### config.mk
export PLATFORM = ihp-sg13g2
export DESIGN_NAME = ctrl_op_feeder
export DESIGN_NICKNAME = d
export VERILOG_FILES = /design/src/rtl/ctrl_op_feeder.sv
export SDC_FILE = /design/constraint.sdc
export NUM_CORES = 1
export LEC_CHECK = 0
export BUFFER_PORTS_ARGS = -buffer_cell sg13g2_buf_2
export CAP_MARGIN = 5
export CORE_ASPECT_RATIO = 1.75
export CORE_UTILIZATION = 51
export DETAILED_ROUTE_END_ITERATION = 10
export GPL_TIMING_DRIVEN = 0
export PLACE_DENSITY = 0.77
export SLEW_MARGIN = 25
export SYNTH_ARGS = -nofsm -noshare
export SYNTH_HDL_FRONTEND = slang
export SYNTH_SLANG_ARGS = --single-unit
### constraint.sdc
create_clock -name clk -period 0.9 [get_ports clk]
set_input_delay 0.135 -clock clk [delete_from_list [all_inputs] [get_ports clk]]
set_output_delay 0.135 -clock clk [all_outputs]
set_load 0.01 [all_outputs]
### src/rtl/ctrl_op_feeder.sv
// ctrl_op_feeder: FIFO-buffered opcode stage that holds each op on dec_x until dec_ack.
// Define CTRL_FEEDER_PARITY_EN to add in_par checking and the par_err_cnt counter.
module ctrl_op_feeder #(
   parameter int DEPTH = 4,
   parameter int OP_W  = 7
) (
   input  logic            clk,
   input  logic            rst_n,
   input  logic            in_valid,
   output logic            in_ready,
   input  logic [OP_W-1:0] in_op,
   input  logic            flush,
   output logic [OP_W-1:0] dec_x,
   output logic            dec_valid,
   input  logic            dec_ack,
   output logic            empty,
   output logic            full,
`ifdef CTRL_FEEDER_PARITY_EN
   input  logic            in_par,
   output logic [7:0]      par_err_cnt,
`endif
   output logic [15:0]     issued_cnt
);
   localparam int AW = $clog2(DEPTH);
   localparam int OW = AW + 1;
   typedef enum logic {IDLE, ISSUE} state_t;
   state_t state, state_nx;
   logic [OP_W-1:0] mem [DEPTH];
   logic [AW-1:0] wr_ptr, rd_ptr;
   logic [OW-1:0] occ;
   logic clr, push, wr_en, pop, adv;
   assign clr       = ~rst_n | flush;
   assign in_ready  = rst_n & ~flush & (occ < OW'(DEPTH));
   assign push      = in_valid & in_ready;
   assign empty     = occ == '0;
   assign full      = occ == OW'(DEPTH);
   assign dec_valid = state == ISSUE;
`ifdef CTRL_FEEDER_PARITY_EN
   logic par_bad;
   assign par_bad = push & ^{in_op, in_par};
   assign wr_en   = push & ~par_bad;
   always_ff @(posedge clk) begin
      if (!rst_n) par_err_cnt <= '0;
      else if (par_bad && par_err_cnt != 8'hFF) par_err_cnt <= par_err_cnt + 8'd1;
   end
`else
   assign wr_en = push;
`endif
   // The FSM sees only registered occupancy, so a push into an empty FIFO waits one edge.
   always_comb begin
      adv      = (state == IDLE) | dec_ack;
      pop      = ~clr & adv & ~empty;
      state_nx = adv ? (empty ? IDLE : ISSUE) : state;
   end
   always_ff @(posedge clk) begin
      state <= clr ? IDLE : state_nx;
   end
   always_ff @(posedge clk) begin
      if (wr_en) mem[wr_ptr] <= in_op;
   end
   always_ff @(posedge clk) begin
      if (clr) begin
         occ    <= '0;
         wr_ptr <= '0;
         rd_ptr <= '0;
      end else begin
         if (wr_en) wr_ptr <= wr_ptr + AW'(1);
         if (pop) rd_ptr <= rd_ptr + AW'(1);
         occ <= occ + OW'(wr_en) - OW'(pop);
      end
   end
   // dec_x survives flush; only reset clears it.
   always_ff @(posedge clk) begin
      if (!rst_n) dec_x <= '0;
      else if (pop) dec_x <= mem[rd_ptr];
   end
   always_ff @(posedge clk) begin
      if (!rst_n) issued_cnt <= '0;
      else if (dec_valid && dec_ack && !flush) issued_cnt <= issued_cnt + 16'd1;
   end
endmodule

---- Yosys cells after proc, flatten, opt, wreduce, memory -nomap -nowiden ----
Memory sizes are Yosys's and may differ from the RTL's. A register that Yosys moved wholly into a read port is not among the register bits.
Index checks and enable logic that the tools add are counted.
word-level totals
  output and inout bits ................... 27
  bits in writable memories ............... 28
  bits in latches ......................... 0
  word-level logic and storage cells ...... 33
  memory bits (read-only) ................. 0
  input bits .............................. 12
  memories ................................ 1
  flip-flop bits (word level) ............. 24
memory list
  memory  depth  width  rd ports  clocked after memory_dff  write ports  line  text
  mem     4      7      1         1                         1            28    logic [OP_W-1:0] mem [DEPTH];
cells by class
  $add $sub $neg .......................... 5
  divide/modulo/power cells ............... 0
  multiply operators ...................... 0
  magnitude comparators ................... 1
  muxes and demuxes ....................... 3
  shift-type cells ........................ 0
  bitwise logic cells ..................... 12
  equality and inequality tests ........... 1
  reduce and logical (&&, ||, !) cells .... 5
operator list
  cell                                                             count
  16-bit by 1-bit adder with 16-bit output, second input constant  1
  1-bit AND                                                        5
  1-bit NOT                                                        5
  2-bit by 1-bit adder with 2-bit output, second input constant    2
  3-bit by 1-bit adder with 3-bit output                           1
  3-bit equality test, second input constant                       1
  3-bit zero test                                                  1
  3-bit less-than comparator, second input constant                1
  1-bit two-way mux                                                3
  3-bit by 1-bit subtractor with 3-bit output                      1
  1-bit logical AND                                                2
  1-bit zero test                                                  2
  1-bit bitwise OR                                                 2

---- Longest topological paths before layout ----
Gate-level depths: netlist of run 1.
  depth after elaboration ................. 6
  depth in mapped cells ................... 6

---- Worst setup path before layout of run 1 ----
OpenSTA, ideal clock, no wires.
  kind .................................... register to register
  from .................................... register issued_cnt[3]
  to ...................................... register issued_cnt[15]
  clock period less this slack ............ 1.025 ns
  buffers on the path ..................... 0
  setup slack ............................. -0.125 ns
  stages on the path, launching flop included .. 5
  library setup time ...................... 0.122 ns
  arrival time ............................ 0.903 ns
  cell sequence ........................... dfrbpq_1 > and4_1 > nand3_1 > nor3_1 > mux2_1
on the way
  cells in the longest elaborated chain, start to end .. 1
RTL lines
  what                                      line  text
  start: declaration                        22    output logic [15:0] issued_cnt
  start signal: assignment                  79    else if (dec_valid && dec_ack && !flush) issued_cnt <= issued_cnt + 16'd1;
  16-bit by 1-bit adder with 16-bit output  79
Every way passes these cells.
A chain may end at the register's enable or synchronous reset.

---- Final worst setup path of run 1 ----
  from .................................... register issued_cnt[3]
  to ...................................... register issued_cnt[11]
Same word-level chain as after synthesis.

==> results.txt, run 1 <==
Crit share post-route - 123%
Pint - 0.00537 W
Die X-Extent - 111 um
GRT Total Usage - 7.63%
Clock power share - 35.9%
Min Hold Slack - 0.0203 ns
DRT iter0 DRCs - 118
Total number of vias - 2,287
Worst EP arrival - 1.31 ns
First-pass GRT wire length - 15,200 um
Combinational share of power - 5.3%
Failing checks - max-fanout violations, negative setup slack
Crit-path cells - and4_1, nand4_1, buf_4, buf_8, buf_16, or3_1, a21oi_2
Setup Skew - 0.00559 ns
FMAX - 904 MHz
Io pins - 39
CTS Root Cell - buf_4
Yosys warnings - 1
Syn-to-layout area delta - 43.1%
Syn_area_per_cell - 21.5 sq um
Util after Layout - 75.7%
Fraction of layout cells with a size suffix above 1 - 29.7%
CTS H-Tree Depth - 4
Sw frac - 15.6%
RSZ-0062 raised after global routing - yes
Delay-heaviest family, CP - simple AND/OR/NAND/NOR gates
Synth Cell Area - 0.00509 sq mm
RePlAce Congestion - 0.454
Endpoints failing setup - 53
Die Y - 167 um
Core area - 0.00962 sq mm
Rel. slew slack - 89.7%
CP Class - reg2reg
Total clock sinks - 59
Number of buffers created by CTS - 17
Finished Layout Cells - 428
Library cells used by synthesis - 28
Number of cell rows - 34
Number of iterations in the first detailed-routing pass - 4
Crit Path Max Fanout - 8
Synth area leader - dfrbpq_1
Pins over their fanout limit - 1
WP data required - 1.10 ns
Leak - 208 nW
I/O Buffers - 38
Post-synthesis sequential area ratio - 56.8%
Worst path slowest cell - dfrbpq_2
Grt ovf - 0
Slew at the pin closest to its max-slew limit - 0.259 ns
Placed cells - 338
CP Buf/Inv Count - 3
Max Slew Vio Count - 0
Status - finished with violations
Clock input transition at the sequential cells of the worst setup and hold paths - 0.03 ns
Power Dens Cells - 874 mW/mm^2
Post-route setup TNS - -3.59 ns
Period minus WS final - 1.11 ns
Maxcap violations - 0
Mapped Cells - 237
Max VDD drop - 9730 uV
Clock Path Buffers - 2
Largest net degree at the start of global routing - 17
Die ar. - 0.0185 sq mm
Initial antenna violation count - 0
Vias in the first global route - 2,269
Net Sw Power - 0.000994 W
DRT antenna net count - 0
# DRC - 0
Ant diodes - 0
Post-synth top area share - 56.8%
Yosys reg bits - 59
Slowest stage delay, CP - 0.19 ns
Setup WS post-layout - -0.207 ns
Min-Delay Path Class - in2reg
Ranking of synthesized cells by area - dfrbpq_1, mux2_1, mux4_1
Layout Nets - 427
Register share of total power - 58.8%
Drt wl/cell - 22.7 um
Vias per std cell - 5.34
Final HPWL DP - 6220 um
CTS tree - done
Tapcell Cnt - 0
Clock latency on the worst-skew pair - 0.33 ns
DRT Wirelength - 9710 um
Worst Setup Start Kind - flip-flop
Starting Density - 52.9%
Critical Path Sink Type - flip-flop
Final Hold Violating Endpoints - 0
layout make-up:
type                            instances  area (sq um)
Buffer                                  9           138
Clock buffer                           27           464
Clock inverter                          5          27.2
Fill cell                             368          2340
Inverter                                8          45.4
Multi-Input combinational cell        159          2160
Sequential cell                        59          2920
Tie cell                               59           428
Timing Repair Buffer                  102          1100
cell usage in the layout, fill, tap and decap left out, types with 4 or more instances in the layout:
| cell type | netlist | routed |
|---|---|---|
| tiehi | 1 | 59 |
| buf_2 | 6 | 50 |
| buf_1 | 4 | 48 |
| dfrbpq_1 | 59 | 45 |
| mux2_1 | 33 | 33 |
| buf_8 | 0 | 28 |
| nor2_1 | 15 | 15 |
| dfrbpq_2 | 0 | 14 |
| inv_1 | 8 | 12 |
| a21oi_1 | 15 | 12 |
| o21ai_1 | 10 | 10 |
| nand2b_1 | 9 | 9 |
| nand3_1 | 9 | 9 |
| nor3_2 | 4 | 7 |
| nand2_2 | 1 | 7 |
| mux4_1 | 7 | 7 |
| xor2_1 | 7 | 7 |
| or3_1 | 6 | 6 |
| buf_4 | 0 | 5 |
| nand4_1 | 5 | 5 |
| xnor2_1 | 5 | 5 |
| dlygate4sd3_1 | 0 | 5 |
| nor2b_2 | 2 | 4 |
| and2_1 | 6 | 4 |
| nand2_1 | 10 | 4 |
synth_stat cells (all sizes together):
master / number
and4: 2
nand2: 11
and3: 1
nand4: 5
nand2b: 9
nor2: 16
and2: 6
nor4: 3
o21ai: 10
mux2: 33
nand3b: 3
or3: 6
nor3: 7
inv: 8
xnor2: 5
buf: 10
xor2: 7
nor2b: 4
dfrbpq: 59
a21oi: 15
nand3: 9
mux4: 7
tiehi: 1
state kept, by name, summed over array words and instances (netlist names):
| signal | count |
|---|---|
| dec_x | 7 |
| issued_cnt | 16 |
| wr_ptr | 2 |
| rd_ptr | 2 |
| occ | 3 |
| dec_valid | 1 |
| mem | 28 |
worst paths after layout:
path / from / endpoint / slack [ns] / cells past startpoint
worst max-delay path: issued_cnt[3] / issued_cnt[11] / -0.21 / 7
worst min-delay path: in_op[6] / mem[0][6] / 0.02 / 2
worst max register to register: issued_cnt[3] / issued_cnt[11] / -0.21 / 7
worst min register to register: dec_x[4] / dec_x[4] / 0.30 / 2
routing by layer:
metal	track usage [%]	routed length [um]
Metal5	0	7
Metal4	0	194
Metal2	22.5	5970
Metal3	9.63	3540
power groups by stage:
stage | logic (W) | clock network (W) | registers [W]
global route | 0.000372 | 0.00243 | 0.00375
CTS | 0.000302 | 0.00230 | 0.00374
global placement | 0.000255 | 0 | 0.00378
finish | 0.000340 | 0.00229 | 0.00374
detailed placement | 0.000266 | 0 | 0.00378
floorplan | 0.000197 | 0 | 0.00376
what timing repair did:
item | CTS | global route
endpoints found under the setup margin | 51 | 60
hold buffers | 0 | 5
setup buffers | 41 | 14
resized for setup | 27 | 20
hold endpoints to repair | 0 | 7
pin swaps | 16 | 7
cells by family after synthesis:
family / count (synthesis) / synth area share [%]
AND/OR/NAND/NOR: 82 / 15.7
XOR/XNOR: 12 / 3.42
multiplexers: 40 / 17.0
flip-flops: 59 / 56.8
AO/OA/AOI/OAI: 25 / 4.45
buffers and inverters: 18 / 2.49
other: 1 / 0.143
through the flow:
step	instance area (sq um)	worst slack, ns	power [W]
floorplan	5580	-0.101	0.00396
global placement	5930	-0.371	0.00403
detailed placement	5960	-0.382	0.00405
CTS	7020	-0.180	0.00635
global route	7280	-0.246	0.00655
finish	7280	-0.207	0.00637
(Power assumes the default switching activity.)
==> run 2, diff against run 1 <==
==> constraint.sdc (replaced) <==
create_clock -name clk -period 0.9 [get_ports clk]
set_input_delay 0.09 -clock clk [delete_from_list [all_inputs] [get_ports clk]]
set_output_delay 0.09 -clock clk [all_outputs]
set_load 0.01 [all_outputs]
==> results.txt, run 2 (synthesized netlist as in run 1, its figures left out) <==
DRT antenna net count - 0
Endpoints failing setup - 51
Hold depth - 3
Commonest cells after routing, fill and taps aside - tiehi, buf_2, dfrbpq_1, buf_1, mux2_1
Failing checks - max-fanout violations, negative setup slack
Maxcap violations - 0
DRT Wirelength - 9800 um
Initial antenna violation count - 0
Total number of vias - 2,276
Total power - 0.00638 W
Clock latency on the worst-skew pair - 0.33 ns
Die X-Extent - 111 um
Crit Path Max Fanout - 8
Reg with most FFs - mem
Filler cell count - 355
Worst Setup Start Kind - flip-flop
Tapcell Cnt - 0
Max Slew Vio Count - 0
Largest net degree at the start of global routing - 17
Slew at the pin closest to its max-slew limit - 0.254 ns
Die Y - 167 um
Drt wl/cell - 22.8 um
RePlAce Congestion - 0.454
CTS Root Cell - buf_4
Max FFs per register - 28
Final Hold Violating Endpoints - 0
Rel. slew slack - 89.9%
Starting Density - 52.9%
Top flop regs - mem x28, issued_cnt x16, dec_x x7
Max VDD drop - 9700 uV
Pre-CTS setup slack - -0.360 ns
CTS tree - done
Syn-to-layout area delta - 45.0%
Vias in the first global route - 2,281
Grt ovf - 0
# DRC - 0
Layout Nets - 428
Io pins - 39
Clock input transition at the sequential cells of the worst setup and hold paths - 0.03 ns
Power Dens Cells - 864 mW/mm^2
Worst Reg-to-Reg Cells - 7
Status - finished with violations
Period minus WS final - 1.11 ns
Vias per std cell - 5.31
CTS H-Tree Depth - 4
WP data required - 1.09 ns
Final HPWL DP - 6220 um
Crit share post-route - 123%
Slowest stage delay, CP - 0.22 ns
Leak - 207 nW
Setup WS post-layout - -0.206 ns
Critical Path Sink Type - flip-flop
Min-Delay Path Class - in2reg
Number of iterations in the first detailed-routing pass - 4
Number of cell rows - 34
Pins over their fanout limit - 1
Setup Skew - 0.00417 ns
Ant diodes - 0
Min Hold Slack - 0.0717 ns
DRT iter0 DRCs - 141
Die ar. - 0.0185 sq mm
Fraction of layout cells with a size suffix above 1 - 29.1%
I/O Buffers - 38
WL Metal3 - 3580 um
RSZ-0062 raised after global routing - yes
Metal2 wire length - 5810 um
Total clock sinks - 59
Metal4 WL - 407 um
CP Class - reg2reg
Core area - 0.00962 sq mm
GRT Total Usage - 7.61%
Clock Path Buffers - 2
Number of buffers created by CTS - 17
Most common cell after layout, fill and taps aside - tiehi
Crit-path cells - and2_2, nand4_1, buf_4, buf_8, buf_16, or3_1, a21oi_2
FMAX - 904 MHz
Worst EP arrival - 1.30 ns
First-pass GRT wire length - 15,200 um
Worst path slowest cell - dfrbpq_1
==> run 2: through the flow <==
step | setup TNS, ns | cell area (sq um) | cells | utilization, %
floorplan | -0.865 | 5580 | 295 | -
global placement | -10.06 | 5930 | 333 | 61.6
detailed placement | -12.55 | 5960 | 338 | 62.0
CTS | -2.20 | 7140 | 415 | 74.2
global route | -5.51 | 7380 | 429 | 76.7
finish | -2.81 | 7380 | 429 | 76.7
==> run 2: area by class of cell <==
cell class	instances	area [sq um]	area share, %
Sequential cell	59	2910	39.5
Multi-Input combinational cell	159	2170	29.4
Timing Repair Buffer	103	1200	16.2
Clock buffer	27	464	6.29
Tie cell	59	428	5.80
Buffer	9	138	1.87
Inverter	8	43.5	0.590
Clock inverter	5	27.2	0.369
==> run 2: layer usage <==
layer	global-route usage [%]	share of wire, %	vias to the layer above
Metal1	-	-	1205
Metal2	22.5	59	1013
Metal3	9.56	37	58
Metal5	0	0	-
Metal4	0	4.2	0
==> run 2: what timing repair did <==
| item | in CTS | in global routing |
|---|---|---|
| pin swaps | 13 | 12 |
| endpoints found under the hold margin | 30 | 0 |
| setup endpoints to repair | 49 | 57 |
| setup buffers | 37 | 16 |
| hold buffers | 9 | 0 |
| gates cloned | 0 | 0 |
| resized for setup | 27 | 23 |
==> run 2: power by group <==
group          internal [W]  switching [W]
clock               0.00148       0.000797
combinational      0.000212       0.000148
sequential          0.00370      0.0000418
==> run 2: worst paths after layout <==
check / startpoint / slack [ns] / to
setup reg to reg: issued_cnt[5] / -0.21 / issued_cnt[11]
hold reg to reg: dec_x[4] / 0.30 / dec_x[4]
hold / removal: rst_n / 0.07 / issued_cnt[14]
setup / recovery: issued_cnt[5] / -0.21 / issued_cnt[11]
==> run 2: worst max-delay path, delay by kind of cell, from the launching register on <==
family | cells | cell delay [ns]
flip-flops | 1 | 0.22
AND/OR/NAND/NOR | 3 | 0.41
buffers and inverters | 3 | 0.27
AO/OA/AOI/OAI | 1 | 0.07
==> run 3, diff against run 2 <==
--- a/config.mk
+++ b/config.mk
@@ -8,10 +8,10 @@
 export BUFFER_PORTS_ARGS = -buffer_cell sg13g2_buf_2
 export CAP_MARGIN = 5
 export CORE_ASPECT_RATIO = 1.75
-export CORE_UTILIZATION = 51
+export CORE_UTILIZATION = 45
 export DETAILED_ROUTE_END_ITERATION = 10
 export GPL_TIMING_DRIVEN = 0
-export PLACE_DENSITY = 0.77
+export PLACE_DENSITY = 0.69
 export SLEW_MARGIN = 25
 export SYNTH_ARGS = -nofsm -noshare
 export SYNTH_HDL_FRONTEND = slang
==> results.txt, run 3 (synthesized netlist as in run 1, its figures left out) <==
WL Metal3 - 3580 um
Die X-Extent - 115 um
Final Hold Violating Endpoints - 0
Die ar. - 0.0203 sq mm
Core area - 0.0108 sq mm
Metal4 WL - 296 um
Starting Density - 47.0%
RSZ-0062 raised after global routing - yes
Period minus WS final - 1.15 ns
Largest net degree at the start of global routing - 17
Max Slew Vio Count - 0
Hold depth - 3
Reg-to-Reg Start - issued_cnt[5]
Syn-to-layout area delta - 41.2%
Number of iterations in the first detailed-routing pass - 4
Min Hold Slack - 0.0807 ns
Pre-CTS setup slack - -0.364 ns
CP Class - reg2reg
Commonest cells after routing, fill and taps aside - tiehi, dfrbpq_1, buf_2, buf_1, mux2_1
DRT antenna net count - 0
Critical Path Sink Type - flip-flop
GRT Total Usage - 6.34%
Reg-to-Reg End - issued_cnt[10]
Setup Skew - 0.00569 ns
Metal2 wire length - 5300 um
FMAX - 873 MHz
Leak - 284 nW
First-pass GRT wire length - 14,100 um
Io pins - 39
Rel. slew slack - 89.7%
Hold Path Sink - issued_cnt[14]
Die Y - 176 um
Status - finished with violations
Util after Layout - 66.3%
Tapcell Cnt - 0
Slew at the pin closest to its max-slew limit - 0.258 ns
Most common cell after layout, fill and taps aside - tiehi
Crit Path Max Fanout - 8
Hold Crit Start - rst_n
Reg with most FFs - mem
Maxcap violations - 0
Max FFs per register - 28
CTS Root Cell - buf_4
Min-Delay Path Class - in2reg
Total clock sinks - 59
Number of cell rows - 36
I/O Buffers - 38
Worst Reg-to-Reg Cells - 6
Power Dens Cells - 878 mW/mm^2
Ant diodes - 0
Number of buffers created by CTS - 17
Setup WS post-layout - -0.245 ns
Worst EP arrival - 1.35 ns
Max VDD drop - 7090 uV
Drt wl/cell - 22.1 um
Vias per std cell - 5.30
Fraction of layout cells with a size suffix above 1 - 28.9%
# DRC - 0
Crit share post-route - 127%
Initial antenna violation count - 0
Clock latency on the worst-skew pair - 0.33 ns
Endpoints failing setup - 43
DRT Wirelength - 9170 um
Reg2Reg Setup Slack - -0.25 ns
Pins over their fanout limit - 1
WP data required - 1.10 ns
DRT iter0 DRCs - 88
RePlAce Congestion - 0.487
CTS H-Tree Depth - 4
CTS tree - done
Layout Nets - 415
Clock input transition at the sequential cells of the worst setup and hold paths - 0.03 ns
Grt ovf - 0
Finished Layout Cells - 415
Vias in the first global route - 2,242
Top flop regs - mem x28, issued_cnt x16, dec_x x7
Failing checks - max-fanout violations, negative setup slack
Placed cells - 338
Total number of vias - 2,200
Final HPWL DP - 6280 um
Worst Setup Start Kind - flip-flop
Clock Path Buffers - 2
## run 3: cell types whose count changed in the layout (fill, tap and decap cells not counted)
cell      before  now
buf_1         45   38
inv_1         13   12
a21oi_1       12   13
a21oi_2        3    2
nand2b_2       0    1
buf_16         3    1
inv_4          0    1
nor2_1        15   14
nor2_2         1    2
buf_2         48   44
buf_8         29   28
nand2b_1       9    8
## run 3: worst max path at each step
stage / startpoint / to / slack (ns) / cells past startpoint
floorplan: issued_cnt[1] / issued_cnt[14] / -0.10 / 4
global placement: rst_n / mem[2][4] / -0.34 / 5
detailed placement: occ[1] / rd_ptr[0] / -0.36 / 7
CTS: issued_cnt[4] / issued_cnt[10] / -0.25 / 6
global route: issued_cnt[3] / issued_cnt[10] / -0.27 / 6
finish: issued_cnt[5] / issued_cnt[10] / -0.25 / 6
## run 3: metrics by stage
step | TNS [ns] | power (W) | cell area, sq um
after global routing | -6.55 | 0.00652 | 7190
after global placement | -10.19 | 0.00403 | 5930
final | -3.81 | 0.00632 | 7190
after CTS | -3.35 | 0.00634 | 6940
after floorplan | -0.865 | 0.00396 | 5580
after detailed placement | -13.12 | 0.00404 | 5960
## run 3: critical path: stages, from the launching register on
cell	delay [ns]
dfrbpq_1	0.22
and2_1	0.15
nand4_1	0.21
buf_2	0.15
buf_8	0.09
or3_1	0.14
a21oi_2	0.07
## run 3: report_power, final
part	switching (W)	internal (W)
clock	0.000781	0.00146
combinational	0.000136	0.000192
sequential	0.0000413	0.00370
## run 3: layer usage
metal	vias to the layer above	GRT usage, %	share of wire (%)
Metal2	980	17.8	58
Metal4	0	0.117	3.2
Metal5	-	0	0
Metal3	36	8.72	39
Metal1	1184	-	-
## run 3: layout make-up
class	count	area [sq um]
sequential	59	2910
fill	501	3650
tie	59	428
timing repair buffer	91	1030
multi-input combinational	159	2170
inverter	8	49.0
clock inverter	5	27.2
clock buffer	26	457
buffer	8	109
## run 3: repair_timing
action	in CTS	in global routing
resized for setup	21	22
hold endpoints to repair	30	0
hold buffers	9	0
pin swaps	12	13
setup endpoints to repair	49	57
setup buffers	24	16
